`src/rtl/pc_fetch_controller.sv`:
```
// PC fetch controller: owns the fetch PC, issues instruction-memory requests,
// and applies branch/jump redirects. Redirects that arrive while a fetch is
// outstanding are held in a pending slot until the ack returns.
module pc_fetch_controller #(
  parameter logic [31:0] RESET_PC = 32'h0000_0000
) (
  input  logic        Clk,
  input  logic        Reset,
  input  logic        Stall,
  input  logic        BranchTaken,
  input  logic [31:0] BranchTarget,
  input  logic        Jump,
  input  logic [31:0] JumpTarget,
  input  logic        IMemAck,
  output logic        IMemReq,
  output logic [31:0] PCResult,
  output logic [31:0] PCAddResult,
  output logic        FetchValid,
  output logic [15:0] FetchCount
);

  typedef enum logic [1:0] {IDLE, FETCH, HOLD} state_t;

  state_t      state;
  logic        pend;
  logic [31:0] pend_tgt;
  logic        redir;
  logic [31:0] redir_tgt;

  // Sequential next-PC; wraps naturally at 2^32.
  assign PCAddResult = PCResult + 32'd4;

  // Jump outranks branch; targets are always word aligned.
  always_comb begin
    redir     = Jump | BranchTaken;
    redir_tgt = (Jump ? JumpTarget : BranchTarget) & 32'hFFFF_FFFC;
  end

  // Fetch state machine; IMemReq and FetchValid are registered with the state.
  always_ff @(posedge Clk or negedge Reset) begin
    if (!Reset) begin
      state      <= IDLE;
      PCResult   <= RESET_PC;
      IMemReq    <= 1'b0;
      FetchValid <= 1'b0;
      FetchCount <= 16'h0000;
      pend       <= 1'b0;
      pend_tgt   <= 32'h0000_0000;
    end else begin
      FetchValid <= 1'b0;
      case (state)
        IDLE: begin
          if (redir) PCResult <= redir_tgt;
          state   <= FETCH;
          IMemReq <= 1'b1;
        end
        FETCH: begin
          if (IMemAck) begin
            if (redir) begin
              // A fresh redirect beats anything already pending.
              PCResult <= redir_tgt;
              pend     <= 1'b0;
            end else if (pend) begin
              // Instruction fetched on the wrong path: discard it.
              PCResult <= pend_tgt;
              pend     <= 1'b0;
            end else if (Stall) begin
              state   <= HOLD;
              IMemReq <= 1'b0;
            end else begin
              PCResult   <= PCAddResult;
              FetchValid <= 1'b1;
              FetchCount <= FetchCount + 16'd1;
            end
          end else if (redir) begin
            // Fetch still outstanding; remember the latest target.
            pend     <= 1'b1;
            pend_tgt <= redir_tgt;
          end
        end
        HOLD: begin
          if (redir) PCResult <= redir_tgt;
          if (!Stall) begin
            state   <= FETCH;
            IMemReq <= 1'b1;
          end
        end
        default: begin
          state   <= IDLE;
          IMemReq <= 1'b0;
        end
      endcase
    end
  end

endmodule

```
`config.mk`:
```
export PLATFORM = ihp-sg13g2
export DESIGN_NAME = pc_fetch_controller
export DESIGN_NICKNAME = d
export VERILOG_FILES = /design/src/rtl/pc_fetch_controller.sv
export SDC_FILE = /design/constraint.sdc
export NUM_CORES = 1
export LEC_CHECK = 0
export BUFFER_PORTS_ARGS = -buffer_cell sg13g2_buf_4
export CORE_MARGIN = 17
export CORE_UTILIZATION = 40
export CTS_BUF_LIST = sg13g2_buf_2 sg13g2_buf_4 sg13g2_buf_8
export CTS_CLUSTER_DIAMETER = 120
export DETAILED_ROUTE_END_ITERATION = 10
export GPL_TIMING_DRIVEN = 0
export PLACE_DENSITY = 0.62
export SKIP_CTS_REPAIR_TIMING = 1
export SLEW_MARGIN = 20
export SYNTH_ARGS = -nofsm -noshare
export SYNTH_HDL_FRONTEND = slang
export SYNTH_SLANG_ARGS = --single-unit
export TNS_END_PERCENT = 50
```
`constraint.sdc`:
```
create_clock -name Clk -period 1.6 [get_ports Clk]
set_input_delay 0.32 -clock Clk [delete_from_list [all_inputs] [get_ports Clk]]
set_output_delay 0.32 -clock Clk [all_outputs]
set_load 0.02 [all_outputs]
```
# Word level (Yosys, flattened, before mapping)
# Index checks and enable logic that the tools add are counted.
# word_totals
regBits,83
latchBits,0
ram_bits,0
romBits,0
out_inout_bits,82
mem_count,0
# classes
n_addsub,2
mul,0
div,0
magnitude_cmp,0
n_eq_ne,9
n_shift,0
n_mux,26
n_bitwise,5
n_reduce_logical,9
# op_table
cell,n
$mux W32,6
$pmux W32 S2,1
$add A32 B3 Y32 const B,1
$add A16 B1 Y16 const B,1
$mux W1,12
$mux W2,5
$ne A2 B2 Y1 const B,5
$reduce_and A5 Y1,2
$pmux W2 S3,1
$ne A4 B4 Y1 const B,1
$not A1 Y1,4
$reduce_and A4 Y1,1
$reduce_bool A2 Y1,2
$pmux W1 S3,1
$reduce_and A3 Y1,1
$eq A2 B1 Y1 const B,1
$eq A2 B2 Y1 const B,1
$logic_not A2 Y1,1
$ne A2 B1 Y1 const B,1
$reduce_and A2 Y1,1
$reduce_or A2 Y1,1
$or A1 B1 Y1,1

# Depth between registers and ports, before layout
# Gate-level depths: netlist of the first run.
# logic_depth
ltp_word,6
ltp_mapped,8
depth_no_buf,5

# Worst setup path after synthesis of the first run
# Ideal clock, no wire load.
# synth_timing
kind,reg2out
from,reg PCResult[3]
to,out PCAddResult[18]
t_arrival_ns,1.216
setup_slack_ns,0.064
path_stages_with_launch,8
path_buffers,3
path_cell_list,dfrbpq_1 -> buf_8 -> and4_1 -> buf_4 -> nand4_1 -> buf_2 -> nor4_1 -> xnor2_1
# synth_via
elab_chain_len,1
# synth_rtl
item,line_no,text
from (decl),16,"output logic [31:0] PCResult,"
from (signal assigned),53,if (redir) PCResult <= redir_tgt;
from (signal assigned),61,PCResult <= redir_tgt;
from (signal assigned),65,PCResult <= pend_tgt;
$add A32 B3 Y32,31,assign PCAddResult = PCResult + 32'd4;
to (decl),17,"output logic [31:0] PCAddResult,"
# No other way between the ends.

# Final worst setup path of the first run
# layout_timing
from,reg PCResult[2]
to,out PCAddResult[31]
# Same word-level chain as after synthesis.

==> flow_summary.rst, run 1 <==
.. list-table::
   :header-rows: 1

   * - Metric
     - Value
   * - Run status
     - finished, violations left
   * - Violations in the final reports
     - max-fanout violations, negative setup slack
   * - Net count, final
     - 838
   * - Leakage power total
     - 0.654 uW
   * - Largest net degree at the start of global routing
     - 17
   * - Clock transition at the registers of the reported paths
     - 0.03 ns
   * - Boundary pin count
     - 152
   * - Cell types with the largest area share after synthesis
     - sg13g2_dfrbpq_1, sg13g2_mux2_1, sg13g2_xnor2_1
   * - Required time of the critical path
     - 1.28 ns
   * - Die boundary height
     - 182 um
   * - Max FO, Critical Path
     - 4
   * - Total non-filler cell area in the finished layout
     - 12100 um2
   * - Endpoint type of the worst setup path
     - output port
   * - Cells on worst reg2reg path
     - 7
   * - Synthesized instance count
     - 520
   * - Drt total wl
     - 25300 um
   * - Buffers added on ports
     - 142
   * - Top cell type's share of synthesized area
     - 45.0%
   * - Clock latency at the later pin of the worst-skew pair
     - 0.23 ns
   * - Commonest non-fill, non-tap cell in the layout
     - sg13g2_buf_4
   * - Worst r2r dst
     - pend_tgt[25]
   * - Max-fanout violation count
     - 1
   * - Inserted Clock Buffers
     - 17
   * - Fraction of final layout cells with drive strength greater than 1
     - 30.2%
   * - Power density cells
     - 525 nW/um2
   * - Global placement routability congestion
     - 0.545
   * - Cell area after synthesis
     - 8710 um2
   * - Hold Fails Final Rpt
     - 0
   * - Normalized max-slew margin
     - 83.2%
   * - Ordered cell list for the critical path
     - buf_8 > nand4_1 > buf_4 > nor4_2 > and4_2 > xnor2_1 > inv_1 > buf_8
   * - Count of antenna-violating nets left after detailed routing
     - 0
   * - Via Count
     - 4876
   * - Number of global-route vias before repair
     - 4857
   * - Antenna violations before repair
     - 0
   * - Slack of the worst reg-to-reg path
     - 0.12 ns
   * - Total gr overflow
     - 0
   * - Horizontal extent of the die
     - 182 um
   * - Uppermost routed layer
     - Metal4
   * - CTS tree
     - done
   * - Crit Path Class
     - register to output port
   * - Root Buffer
     - sg13g2_buf_8
   * - Metal3 WL post-DR
     - 11200 um
   * - Metal4 routed WL
     - 1360 um
   * - Shortest period the worst path allows
     - 1.80 ns
   * - Top FF cell, synth
     - sg13g2_dfrbpq_1
   * - Vias per std cell
     - 6.37
   * - Number of design-rule violations left by the first detailed-router iteration
     - 381
   * - Half-perimeter wire length of the detailed placement result
     - 20000 um
   * - Synthesis-to-finish area growth
     - 38.5%
   * - FP Rows
     - 38
   * - Worst setup timing slack at the placement stage
     - -0.356 ns
   * - Critical path launch point
     - PCResult[2]
   * - Type of the tightest min-delay check
     - input port to register
   * - Achievable Freq
     - 556 MHz
   * - Highest cell delay on the worst timing path
     - 0.25 ns
   * - RSZ-0062 raised after global routing
     - true
   * - CTS sink cnt
     - 80
   * - Number of filler instances in the final layout
     - 1150
   * - Crit-path slowest cell
     - sg13g2_and4_2
   * - Sequential-to-total area share from yosys stat
     - 45.0%
   * - Seq. cell area
     - 3940 um2
   * - Worst Max-Slew Pin Slew
     - 0.421 ns
   * - Global-route wire length before repair
     - 36600 um
   * - Pins Over Slew Limit
     - 0
   * - Largest buffer count on any clock path
     - 2
   * - Most used cell along the critical path
     - sg13g2_buf_8
   * - Initial DRT Pass Iterations
     - 4
   * - Layout Skew
     - 0.00567 ns
   * - Buffer and inverter count on the worst path
     - 4
   * - Drt drc
     - 0
   * - Total area of multi-input combinational cells
     - 4310 um2
   * - Post-route worst setup slack
     - -0.200 ns
   * - Top cell family by delay on the critical path
     - simple AND/OR/NAND/NOR gates
   * - Antenna fix cells
     - 0
   * - Sum of routed wire segments on Metal2
     - 12700 um
   * - Setup TNS
     - -2.46 ns
   * - Final period util
     - 112%
   * - WP depth
     - 8
   * - Distinct cells, synth
     - 34
   * - Deepest level of the CTS H-tree
     - 4
   * - Largest area contributor in the synthesized netlist
     - sg13g2_dfrbpq_1
   * - Arrival time at the worst endpoint
     - 1.48 ns
   * - Final Util
     - 57.1%
   * - Mapped Avg Cell Area
     - 16.7 um2
   * - Starting density of the core
     - 41.3%
   * - Placement Cell Area
     - 11000 um2
   * - Category of the worst setup path launch point
     - register
   * - Num tapcells
     - 0
   * - Crit path capture
     - PCAddResult[31]
   * - Reg-to-reg critical path startpoint
     - state[0]
   * - Commonest cells after routing, fill and taps aside
     - sg13g2_buf_4, sg13g2_buf_1, sg13g2_dfrbpq_1, sg13g2_mux2_1, sg13g2_o21ai_1
   * - Flops & latches, synth
     - 80
   * - YS warnings
     - 1
   * - GRT Resource Usage Total
     - 10.1%
   * - Maximum Capacitance Violations
     - 0
   * - DIE AREA
     - 33000 um2
   * - IR drop worst, VDD
     - 11.5 mV
   * - Final number of setup-violating endpoints
     - 22
   * - Per-cell routed wire length
     - 33.0 um
   * - Floorplan core area
     - 21100 um2
area by class of cell:
type / instances / share of cell area, %
Sequential cell: 80 / 32.7
Tie cell: 4 / 0.241
Multi-Input combinational cell: 363 / 35.7
Timing Repair Buffer: 230 / 23.3
Clock buffer: 17 / 3.33
Buffer: 39 / 3.22
Inverter: 33 / 1.52
stage by stage:
step	cells	hold WS [ns]	total power, uW
floorplan	523	0.279	4090
global placement	665	0.275	4850
CTS	718	0.241	6240
finish	766	0.258	6320
global route	766	0.236	6570
detailed placement	701	0.276	4920
cell usage after synthesis, types with 18 or more instances:
cell type        instances
sg13g2_a21oi_1          31
sg13g2_buf_1            25
sg13g2_dfrbpq_1         80
sg13g2_inv_1            33
sg13g2_mux2_1           46
sg13g2_nand2_1          33
sg13g2_nand3_1          18
sg13g2_nand4_1          20
sg13g2_nor2_1           20
sg13g2_o21ai_1          40
sg13g2_xnor2_1          29
cell families (layout without fill, tap and decap cells):
family	Yosys count	in the layout	share of synthesized area, %
DFF	80	80	45.0
muxes	46	46	9.59
AOI/OAI and AO/OA	102	102	12.0
buffers and inverters	76	319	6.59
other	1	4	0.0834
xor gates and xnor gates	45	45	7.50
and+or+nand+nor	170	170	19.2
registers in the layout, indices dropped and copies added, names as in the netlist:
| register | cells |
|---|---|
| FetchCount | 16 |
| FetchValid | 1 |
| PCResult | 30 |
| pend | 1 |
| pend_tgt | 30 |
| state | 2 |
worst min-delay path by stage:
stage                               from              to  slack [ns]  cells past startpoint
final                              Stall        state[1]        0.26                      2
after global routing               Stall        state[1]        0.24                      2
after CTS                          Stall        state[1]        0.24                      2
after detailed placement  FetchCount[15]  FetchCount[15]        0.28                      1
after global placement    FetchCount[15]  FetchCount[15]        0.28                      1
after floorplan              pend_tgt[7]     pend_tgt[7]        0.28                      2
power breakdown:
group	switching, uW	internal, uW
registers	223	3120
logic	842	829
clock network	537	773
total	1600	4720
worst reg2reg max path: cells and delay by family (launching register included):
family | cells | stage delay (ns)
and+or+nand+nor | 3 | 0.43
DFF | 1 | 0.20
buffers and inverters | 3 | 0.49
muxes | 1 | 0.23
routing by layer:
| layer | up-vias | GRT usage, % |
|---|---|---|
| Metal3 | 201 | 15.8 |
| Metal5 | - | 0 |
| Metal2 | 2283 | 25.4 |
| Metal4 | 0 | 0.191 |
| Metal1 | 2392 | - |
(Power assumes the default switching activity.)
==> run 2, diff against run 1 <==
--- a/config.mk
+++ b/config.mk
@@ -12,7 +12,7 @@
 export CTS_CLUSTER_DIAMETER = 120
 export DETAILED_ROUTE_END_ITERATION = 10
 export GPL_TIMING_DRIVEN = 0
-export PLACE_DENSITY = 0.62
+export PLACE_DENSITY = 0.66
 export SKIP_CTS_REPAIR_TIMING = 1
 export SLEW_MARGIN = 20
 export SYNTH_ARGS = -nofsm -noshare
==> flow_summary.rst, run 2 (synthesis results as in run 1) <==
.. list-table::
   :header-rows: 1

   * - Metric
     - Value
   * - Via Count
     - 4973
   * - Largest buffer count on any clock path
     - 2
   * - Num tapcells
     - 0
   * - Buffers added on ports
     - 142
   * - Setup TNS
     - -2.48 ns
   * - Post-route worst setup slack
     - -0.179 ns
   * - Pins Over Slew Limit
     - 0
   * - Worst setup timing slack at the placement stage
     - -0.394 ns
   * - Synthesis-to-finish area growth
     - 40.2%
   * - Final period util
     - 111%
   * - Power density cells
     - 523 nW/um2
   * - Deepest level of the CTS H-tree
     - 4
   * - CTS sink cnt
     - 80
   * - Initial DRT Pass Iterations
     - 5
   * - Shortest period the worst path allows
     - 1.78 ns
   * - Slack of the worst reg-to-reg path
     - 0.10 ns
   * - IR drop worst, VDD
     - 4.15 mV
   * - Largest regs
     - PCResult x30, pend_tgt x30, FetchCount x16
   * - Worst Hold Path Cells
     - 2
   * - Cells on worst reg2reg path
     - 7
   * - Worst r2r dst
     - pend_tgt[14]
   * - Required time of the critical path
     - 1.28 ns
   * - Number of filler instances in the final layout
     - 1143
   * - Max-fanout violation count
     - 1
   * - FP Rows
     - 38
   * - Die boundary height
     - 182 um
   * - Horizontal extent of the die
     - 182 um
   * - Commonest cells after routing, fill and taps aside
     - sg13g2_buf_4, sg13g2_buf_1, sg13g2_dfrbpq_1, sg13g2_mux2_1, sg13g2_o21ai_1
   * - Reg-to-reg critical path startpoint
     - state[0]
   * - Global-route wire length before repair
     - 36300 um
   * - Max FO, Critical Path
     - 7
   * - Category of the worst setup path launch point
     - register
   * - Capture endpoint of the worst hold path
     - state[1]
   * - Commonest non-fill, non-tap cell in the layout
     - sg13g2_buf_4
   * - Drt drc
     - 0
   * - Number of design-rule violations left by the first detailed-router iteration
     - 363
   * - Antenna violations before repair
     - 0
   * - Fraction of final layout cells with drive strength greater than 1
     - 30.5%
   * - Hold Fails Final Rpt
     - 0
   * - Type of the tightest min-delay check
     - input port to register
   * - Largest net degree at the start of global routing
     - 17
   * - Worst Max-Slew Pin Slew
     - 0.498 ns
   * - Number of global-route vias before repair
     - 4775
   * - CTS tree
     - done
   * - Final Util
     - 57.9%
   * - Clock latency at the later pin of the worst-skew pair
     - 0.23 ns
   * - Total design power
     - 6390 uW
   * - Net count, final
     - 853
   * - Crit Path Class
     - register to output port
   * - Clock transition at the registers of the reported paths
     - 0.03 ns
   * - Leakage power total
     - 0.649 uW
   * - Half-perimeter wire length of the detailed placement result
     - 19800 um
   * - Worst hold start
     - Stall
   * - Violations in the final reports
     - max-fanout violations, negative setup slack
   * - Count of antenna-violating nets left after detailed routing
     - 0
   * - Drt total wl
     - 25300 um
   * - Layout Skew
     - 0.00734 ns
   * - Vias per std cell
     - 6.37
   * - Achievable Freq
     - 562 MHz
   * - RSZ-0062 raised after global routing
     - true
   * - Normalized max-slew margin
     - 80.1%
   * - Global placement routability congestion
     - 0.544
   * - Run status
     - finished, violations left
   * - Per-cell routed wire length
     - 32.3 um
   * - Antenna fix cells
     - 0
   * - Root Buffer
     - sg13g2_buf_8
   * - Hold Worst Slack
     - 0.263 ns
   * - Endpoint type of the worst setup path
     - output port
   * - Boundary pin count
     - 152
   * - Maximum Capacitance Violations
     - 0
   * - Total gr overflow
     - 0
   * - GRT Resource Usage Total
     - 9.96%
   * - Inserted Clock Buffers
     - 17
   * - Starting density of the core
     - 41.3%
   * - Floorplan core area
     - 21100 um2
   * - DIE AREA
     - 33000 um2
   * - Final number of setup-violating endpoints
     - 22
   * - Arrival time at the worst endpoint
     - 1.46 ns
[run 2: changes by cell type in the layout (fill, tap and decap cells not counted), sizes merged]
cell / delta
buf: +15
[run 2: layout make-up]
type	count	area, um2	share of cell area (%)
multi-input cells	363	4300	35.2
flip-flops and latches	80	3950	32.4
repair buffers	245	2950	24.1
clock buffers	17	401	3.28
plain buffers	39	399	3.27
inverters	33	181	1.49
tie cells	4	29.0	0.238
[run 2: worst max-delay path by stage]
stage	cells after the start	slack, ns	start	endpoint
3_5_place_dp	9	-0.39	Jump	PCResult[19]
3_3_place_gp	7	-0.11	PCResult[3]	PCAddResult[21]
5_1_grt	9	-0.25	PCResult[3]	PCAddResult[15]
4_1_cts	8	-0.38	PCResult[3]	PCAddResult[23]
6_report	9	-0.18	PCResult[3]	PCAddResult[16]
2_1_floorplan	7	0.06	PCResult[3]	PCAddResult[18]
[run 2: routing by layer]
layer	up-vias	global-route usage [%]	wire length [um]
Metal5	-	0	39
Metal2	2307	25.2	12800
Metal4	5	0.354	1450
Metal1	2431	-	-
Metal3	230	15.4	11000
[run 2: critical path, stage by stage, from the launching register on]
cell             delay, ns
sg13g2_dfrbpq_2       0.20
sg13g2_buf_8          0.08
sg13g2_and4_1         0.17
sg13g2_buf_8          0.09
sg13g2_nand4_1        0.10
sg13g2_buf_4          0.13
sg13g2_or4_1          0.18
sg13g2_xor2_1         0.12
sg13g2_inv_1          0.07
sg13g2_buf_8          0.09
[run 2: through the flow]
step / std cells / area, um2
final: 781 / 12200
after global routing: 781 / 12200
after CTS: 719 / 11500
after detailed placement: 702 / 11100
after global placement: 665 / 10800
after floorplan: 523 / 8730
[run 2: power by group]
group / internal (uW) / switching [uW]
registers: 3130 / 219
clock network: 772 / 529
logic: 870 / 869
total: 4770 / 1620
==> run 3, diff against run 2 <==
--- a/config.mk
+++ b/config.mk
@@ -5,14 +5,17 @@
 export SDC_FILE = /design/constraint.sdc
 export NUM_CORES = 1
 export LEC_CHECK = 0
+export ABC_AREA = 1
 export BUFFER_PORTS_ARGS = -buffer_cell sg13g2_buf_4
+export CELL_PAD_IN_SITES_DETAIL_PLACEMENT = 1
+export CELL_PAD_IN_SITES_GLOBAL_PLACEMENT = 1
 export CORE_MARGIN = 17
 export CORE_UTILIZATION = 40
 export CTS_BUF_LIST = sg13g2_buf_2 sg13g2_buf_4 sg13g2_buf_8
 export CTS_CLUSTER_DIAMETER = 120
 export DETAILED_ROUTE_END_ITERATION = 10
 export GPL_TIMING_DRIVEN = 0
-export PLACE_DENSITY = 0.66
+export PLACE_DENSITY = 0.84
 export SKIP_CTS_REPAIR_TIMING = 1
 export SLEW_MARGIN = 20
 export SYNTH_ARGS = -nofsm -noshare
==> flow_summary.rst, run 3 <==
.. list-table::
   :header-rows: 1

   * - Metric
     - Value
   * - Boundary pin count
     - 152
   * - Cells on worst reg2reg path
     - 16
   * - Drt drc
     - 0
   * - Critical path launch point
     - PCResult[2]
   * - Net count, final
     - 911
   * - Cell types with the largest area share after synthesis
     - sg13g2_dfrbpq_1, sg13g2_nor2_1, sg13g2_a21oi_1
   * - Via Count
     - 4943
   * - Seq. cell area
     - 3930 um2
   * - YS warnings
     - 1
   * - Achievable Freq
     - 393 MHz
   * - Number of filler instances in the final layout
     - 1406
   * - DIE AREA
     - 31900 um2
   * - Crit Path Class
     - register to output port
   * - Worst hold start
     - Stall
   * - Violations in the final reports
     - max-fanout violations, negative setup slack
   * - Maximum Capacitance Violations
     - 0
   * - Post-route worst setup slack
     - -0.943 ns
   * - Number of global-route vias before repair
     - 5094
   * - Arrival time at the worst endpoint
     - 2.22 ns
   * - Deepest level of the CTS H-tree
     - 4
   * - Buffers added on ports
     - 141
   * - Commonest non-fill, non-tap cell in the layout
     - sg13g2_buf_4
   * - Clock transition at the registers of the reported paths
     - 0.03 ns
   * - Total placed cells including tap cells
     - 777
   * - CTS tree
     - done
   * - Global-route wire length before repair
     - 37700 um
   * - Most heavily used metal layer in global routing
     - Metal2
   * - Count of antenna-violating nets left after detailed routing
     - 0
   * - Max FO, Critical Path
     - 5
   * - Largest area contributor in the synthesized netlist
     - sg13g2_dfrbpq_1
   * - Drt total wl
     - 26100 um
   * - Clock latency at the later pin of the worst-skew pair
     - 0.23 ns
   * - Top FF cell, synth
     - sg13g2_dfrbpq_1
   * - Final number of setup-violating endpoints
     - 46
   * - Run status
     - finished, violations left
   * - Synthesis-to-finish area growth
     - 43.8%
   * - Commonest cells after routing, fill and taps aside
     - sg13g2_buf_4, sg13g2_buf_1, sg13g2_nor2_1, sg13g2_dfrbpq_1, sg13g2_a21oi_1
   * - Largest regs
     - PCResult x30, pend_tgt x30, FetchCount x16
   * - CTS sink cnt
     - 80
   * - Hold Fails Final Rpt
     - 0
   * - Worst Max-Slew Pin Slew
     - 0.277 ns
   * - Category of the worst setup path launch point
     - register
   * - Vias per std cell
     - 5.79
   * - Fraction of final layout cells with drive strength greater than 1
     - 28.2%
   * - Antenna violations before repair
     - 0
   * - Mapped Avg Cell Area
     - 14.2 um2
   * - Final period util
     - 159%
   * - Top cell type's share of synthesized area
     - 46.8%
   * - Starting density of the core
     - 41.5%
   * - IR drop worst, VDD
     - 9.05 mV
   * - Endpoint type of the worst setup path
     - output port
   * - Leakage power total
     - 0.504 uW
   * - Largest buffer count on any clock path
     - 2
   * - Half-perimeter wire length of the detailed placement result
     - 20500 um
   * - Type of the tightest min-delay check
     - input port to register
   * - Count of placed standard cells in the final layout, fillers left out
     - 854
   * - Pins Over Slew Limit
     - 0
   * - Reg-to-reg critical path startpoint
     - PCResult[2]
   * - Inserted Clock Buffers
     - 17
   * - Worst Hold Path Cells
     - 2
   * - Metal2 track demand over resource in global routing
     - 27.4%
   * - GRT Resource Usage Total
     - 10.7%
   * - Floorplan core area
     - 20100 um2
   * - RSZ-0062 raised after global routing
     - true
   * - Power density cells
     - 543 nW/um2
   * - Total area of multi-input combinational cells
     - 3920 um2
   * - Flops & latches, synth
     - 80
   * - Num tapcells
     - 0
   * - Antenna fix cells
     - 0
   * - Most numerous cell in the Yosys netlist
     - sg13g2_nor2_1
   * - Root Buffer
     - sg13g2_buf_8
   * - Die boundary height
     - 179 um
   * - Setup TNS
     - -22.03 ns
   * - Synthesized instance count
     - 588
   * - Distinct cells, synth
     - 29
   * - Largest net degree at the start of global routing
     - 17
   * - Normalized max-slew margin
     - 88.9%
   * - Per-cell routed wire length
     - 30.6 um
   * - Final Util
     - 59.7%
   * - Total gr overflow
     - 0
   * - Shortest period the worst path allows
     - 2.54 ns
   * - Horizontal extent of the die
     - 179 um
   * - Most frequent cells after synthesis
     - sg13g2_nor2_1, sg13g2_dfrbpq_1, sg13g2_a21oi_1
   * - Initial DRT Pass Iterations
     - 4
   * - FP Rows
     - 37
   * - Global routing Metal4 resource utilization
     - 0.508%
   * - Max-fanout violation count
     - 1
   * - Cell area after synthesis
     - 8370 um2
   * - Layout Skew
     - 0.00724 ns
   * - Global placement routability congestion
     - 0.563
   * - Sequential-to-total area share from yosys stat
     - 46.8%
   * - Number of design-rule violations left by the first detailed-router iteration
     - 264
   * - Required time of the critical path
     - 1.28 ns
   * - Metal3 capacity usage during global routing
     - 16.1%
run 3: layout make-up:
type | instances | area share [%]
buffer | 37 | 3.03
clock buffer | 32 | 4.46
timing repair buffer | 231 | 24.2
inverter | 62 | 2.88
tie | 4 | 0.241
multi-input combinational | 408 | 32.6
sequential | 80 | 32.6
run 3: cell families after synthesis:
logic type      Yosys count  share of synthesized area (%)
flops                    80                           46.8
simple gates            217                           21.1
buf+inv                  99                           7.65
compound gates          150                           16.8
mux                       8                           1.73
xor+xnor                 33                           5.72
other cells               1                         0.0867
run 3: routing by layer:
layer	part of all wire (%)	wire, um
Metal4	5.9	1530
Metal2	52	13600
Metal5	0	0
Metal3	42	11000
run 3: report_power, final:
| part | internal, uW | switching (uW) |
|---|---|---|
| registers | 3060 | 189 |
| logic | 812 | 942 |
| clock network | 952 | 574 |
run 3: worst paths after layout:
kind,slack (ns),to
setup / recovery,-0.94,PCAddResult[30]
hold / removal,0.28,FetchValid
setup reg to reg,-0.63,PCResult[21]
hold reg to reg,0.29,FetchCount[15]
max in group asynchronous,0.56,FetchCount[3]
min in group asynchronous,0.43,pend_tgt[24]
run 3: critical path: stages, from the launching register on:
cell,delay (ns)
sg13g2_dfrbpq_2,0.20
sg13g2_nand3_1,0.17
sg13g2_nor3_2,0.21
sg13g2_nand4_1,0.22
sg13g2_nor3_2,0.21
sg13g2_nand4_1,0.16
sg13g2_buf_4,0.12
sg13g2_nor3_2,0.11
sg13g2_buf_8,0.11
sg13g2_buf_1,0.10
sg13g2_nand3_1,0.09
sg13g2_nand2_1,0.07
sg13g2_and2_2,0.11
sg13g2_buf_4,0.10
run 3: per-stage QoR:
| stage | power (uW) | hold slack (ns) | instance area, um2 | worst slack, ns |
|---|---|---|---|---|
| 2_1_floorplan | 3990 | 0.280 | 8480 | -0.390 |
| 3_3_place_gp | 4750 | 0.277 | 10500 | -0.887 |
| 3_5_place_dp | 4870 | 0.287 | 10800 | -1.24 |
| 4_1_cts | 6400 | 0.255 | 11400 | -1.51 |
| 5_1_grt | 6810 | 0.243 | 12000 | -1.17 |
| 6_report | 6530 | 0.281 | 12000 | -0.943 |
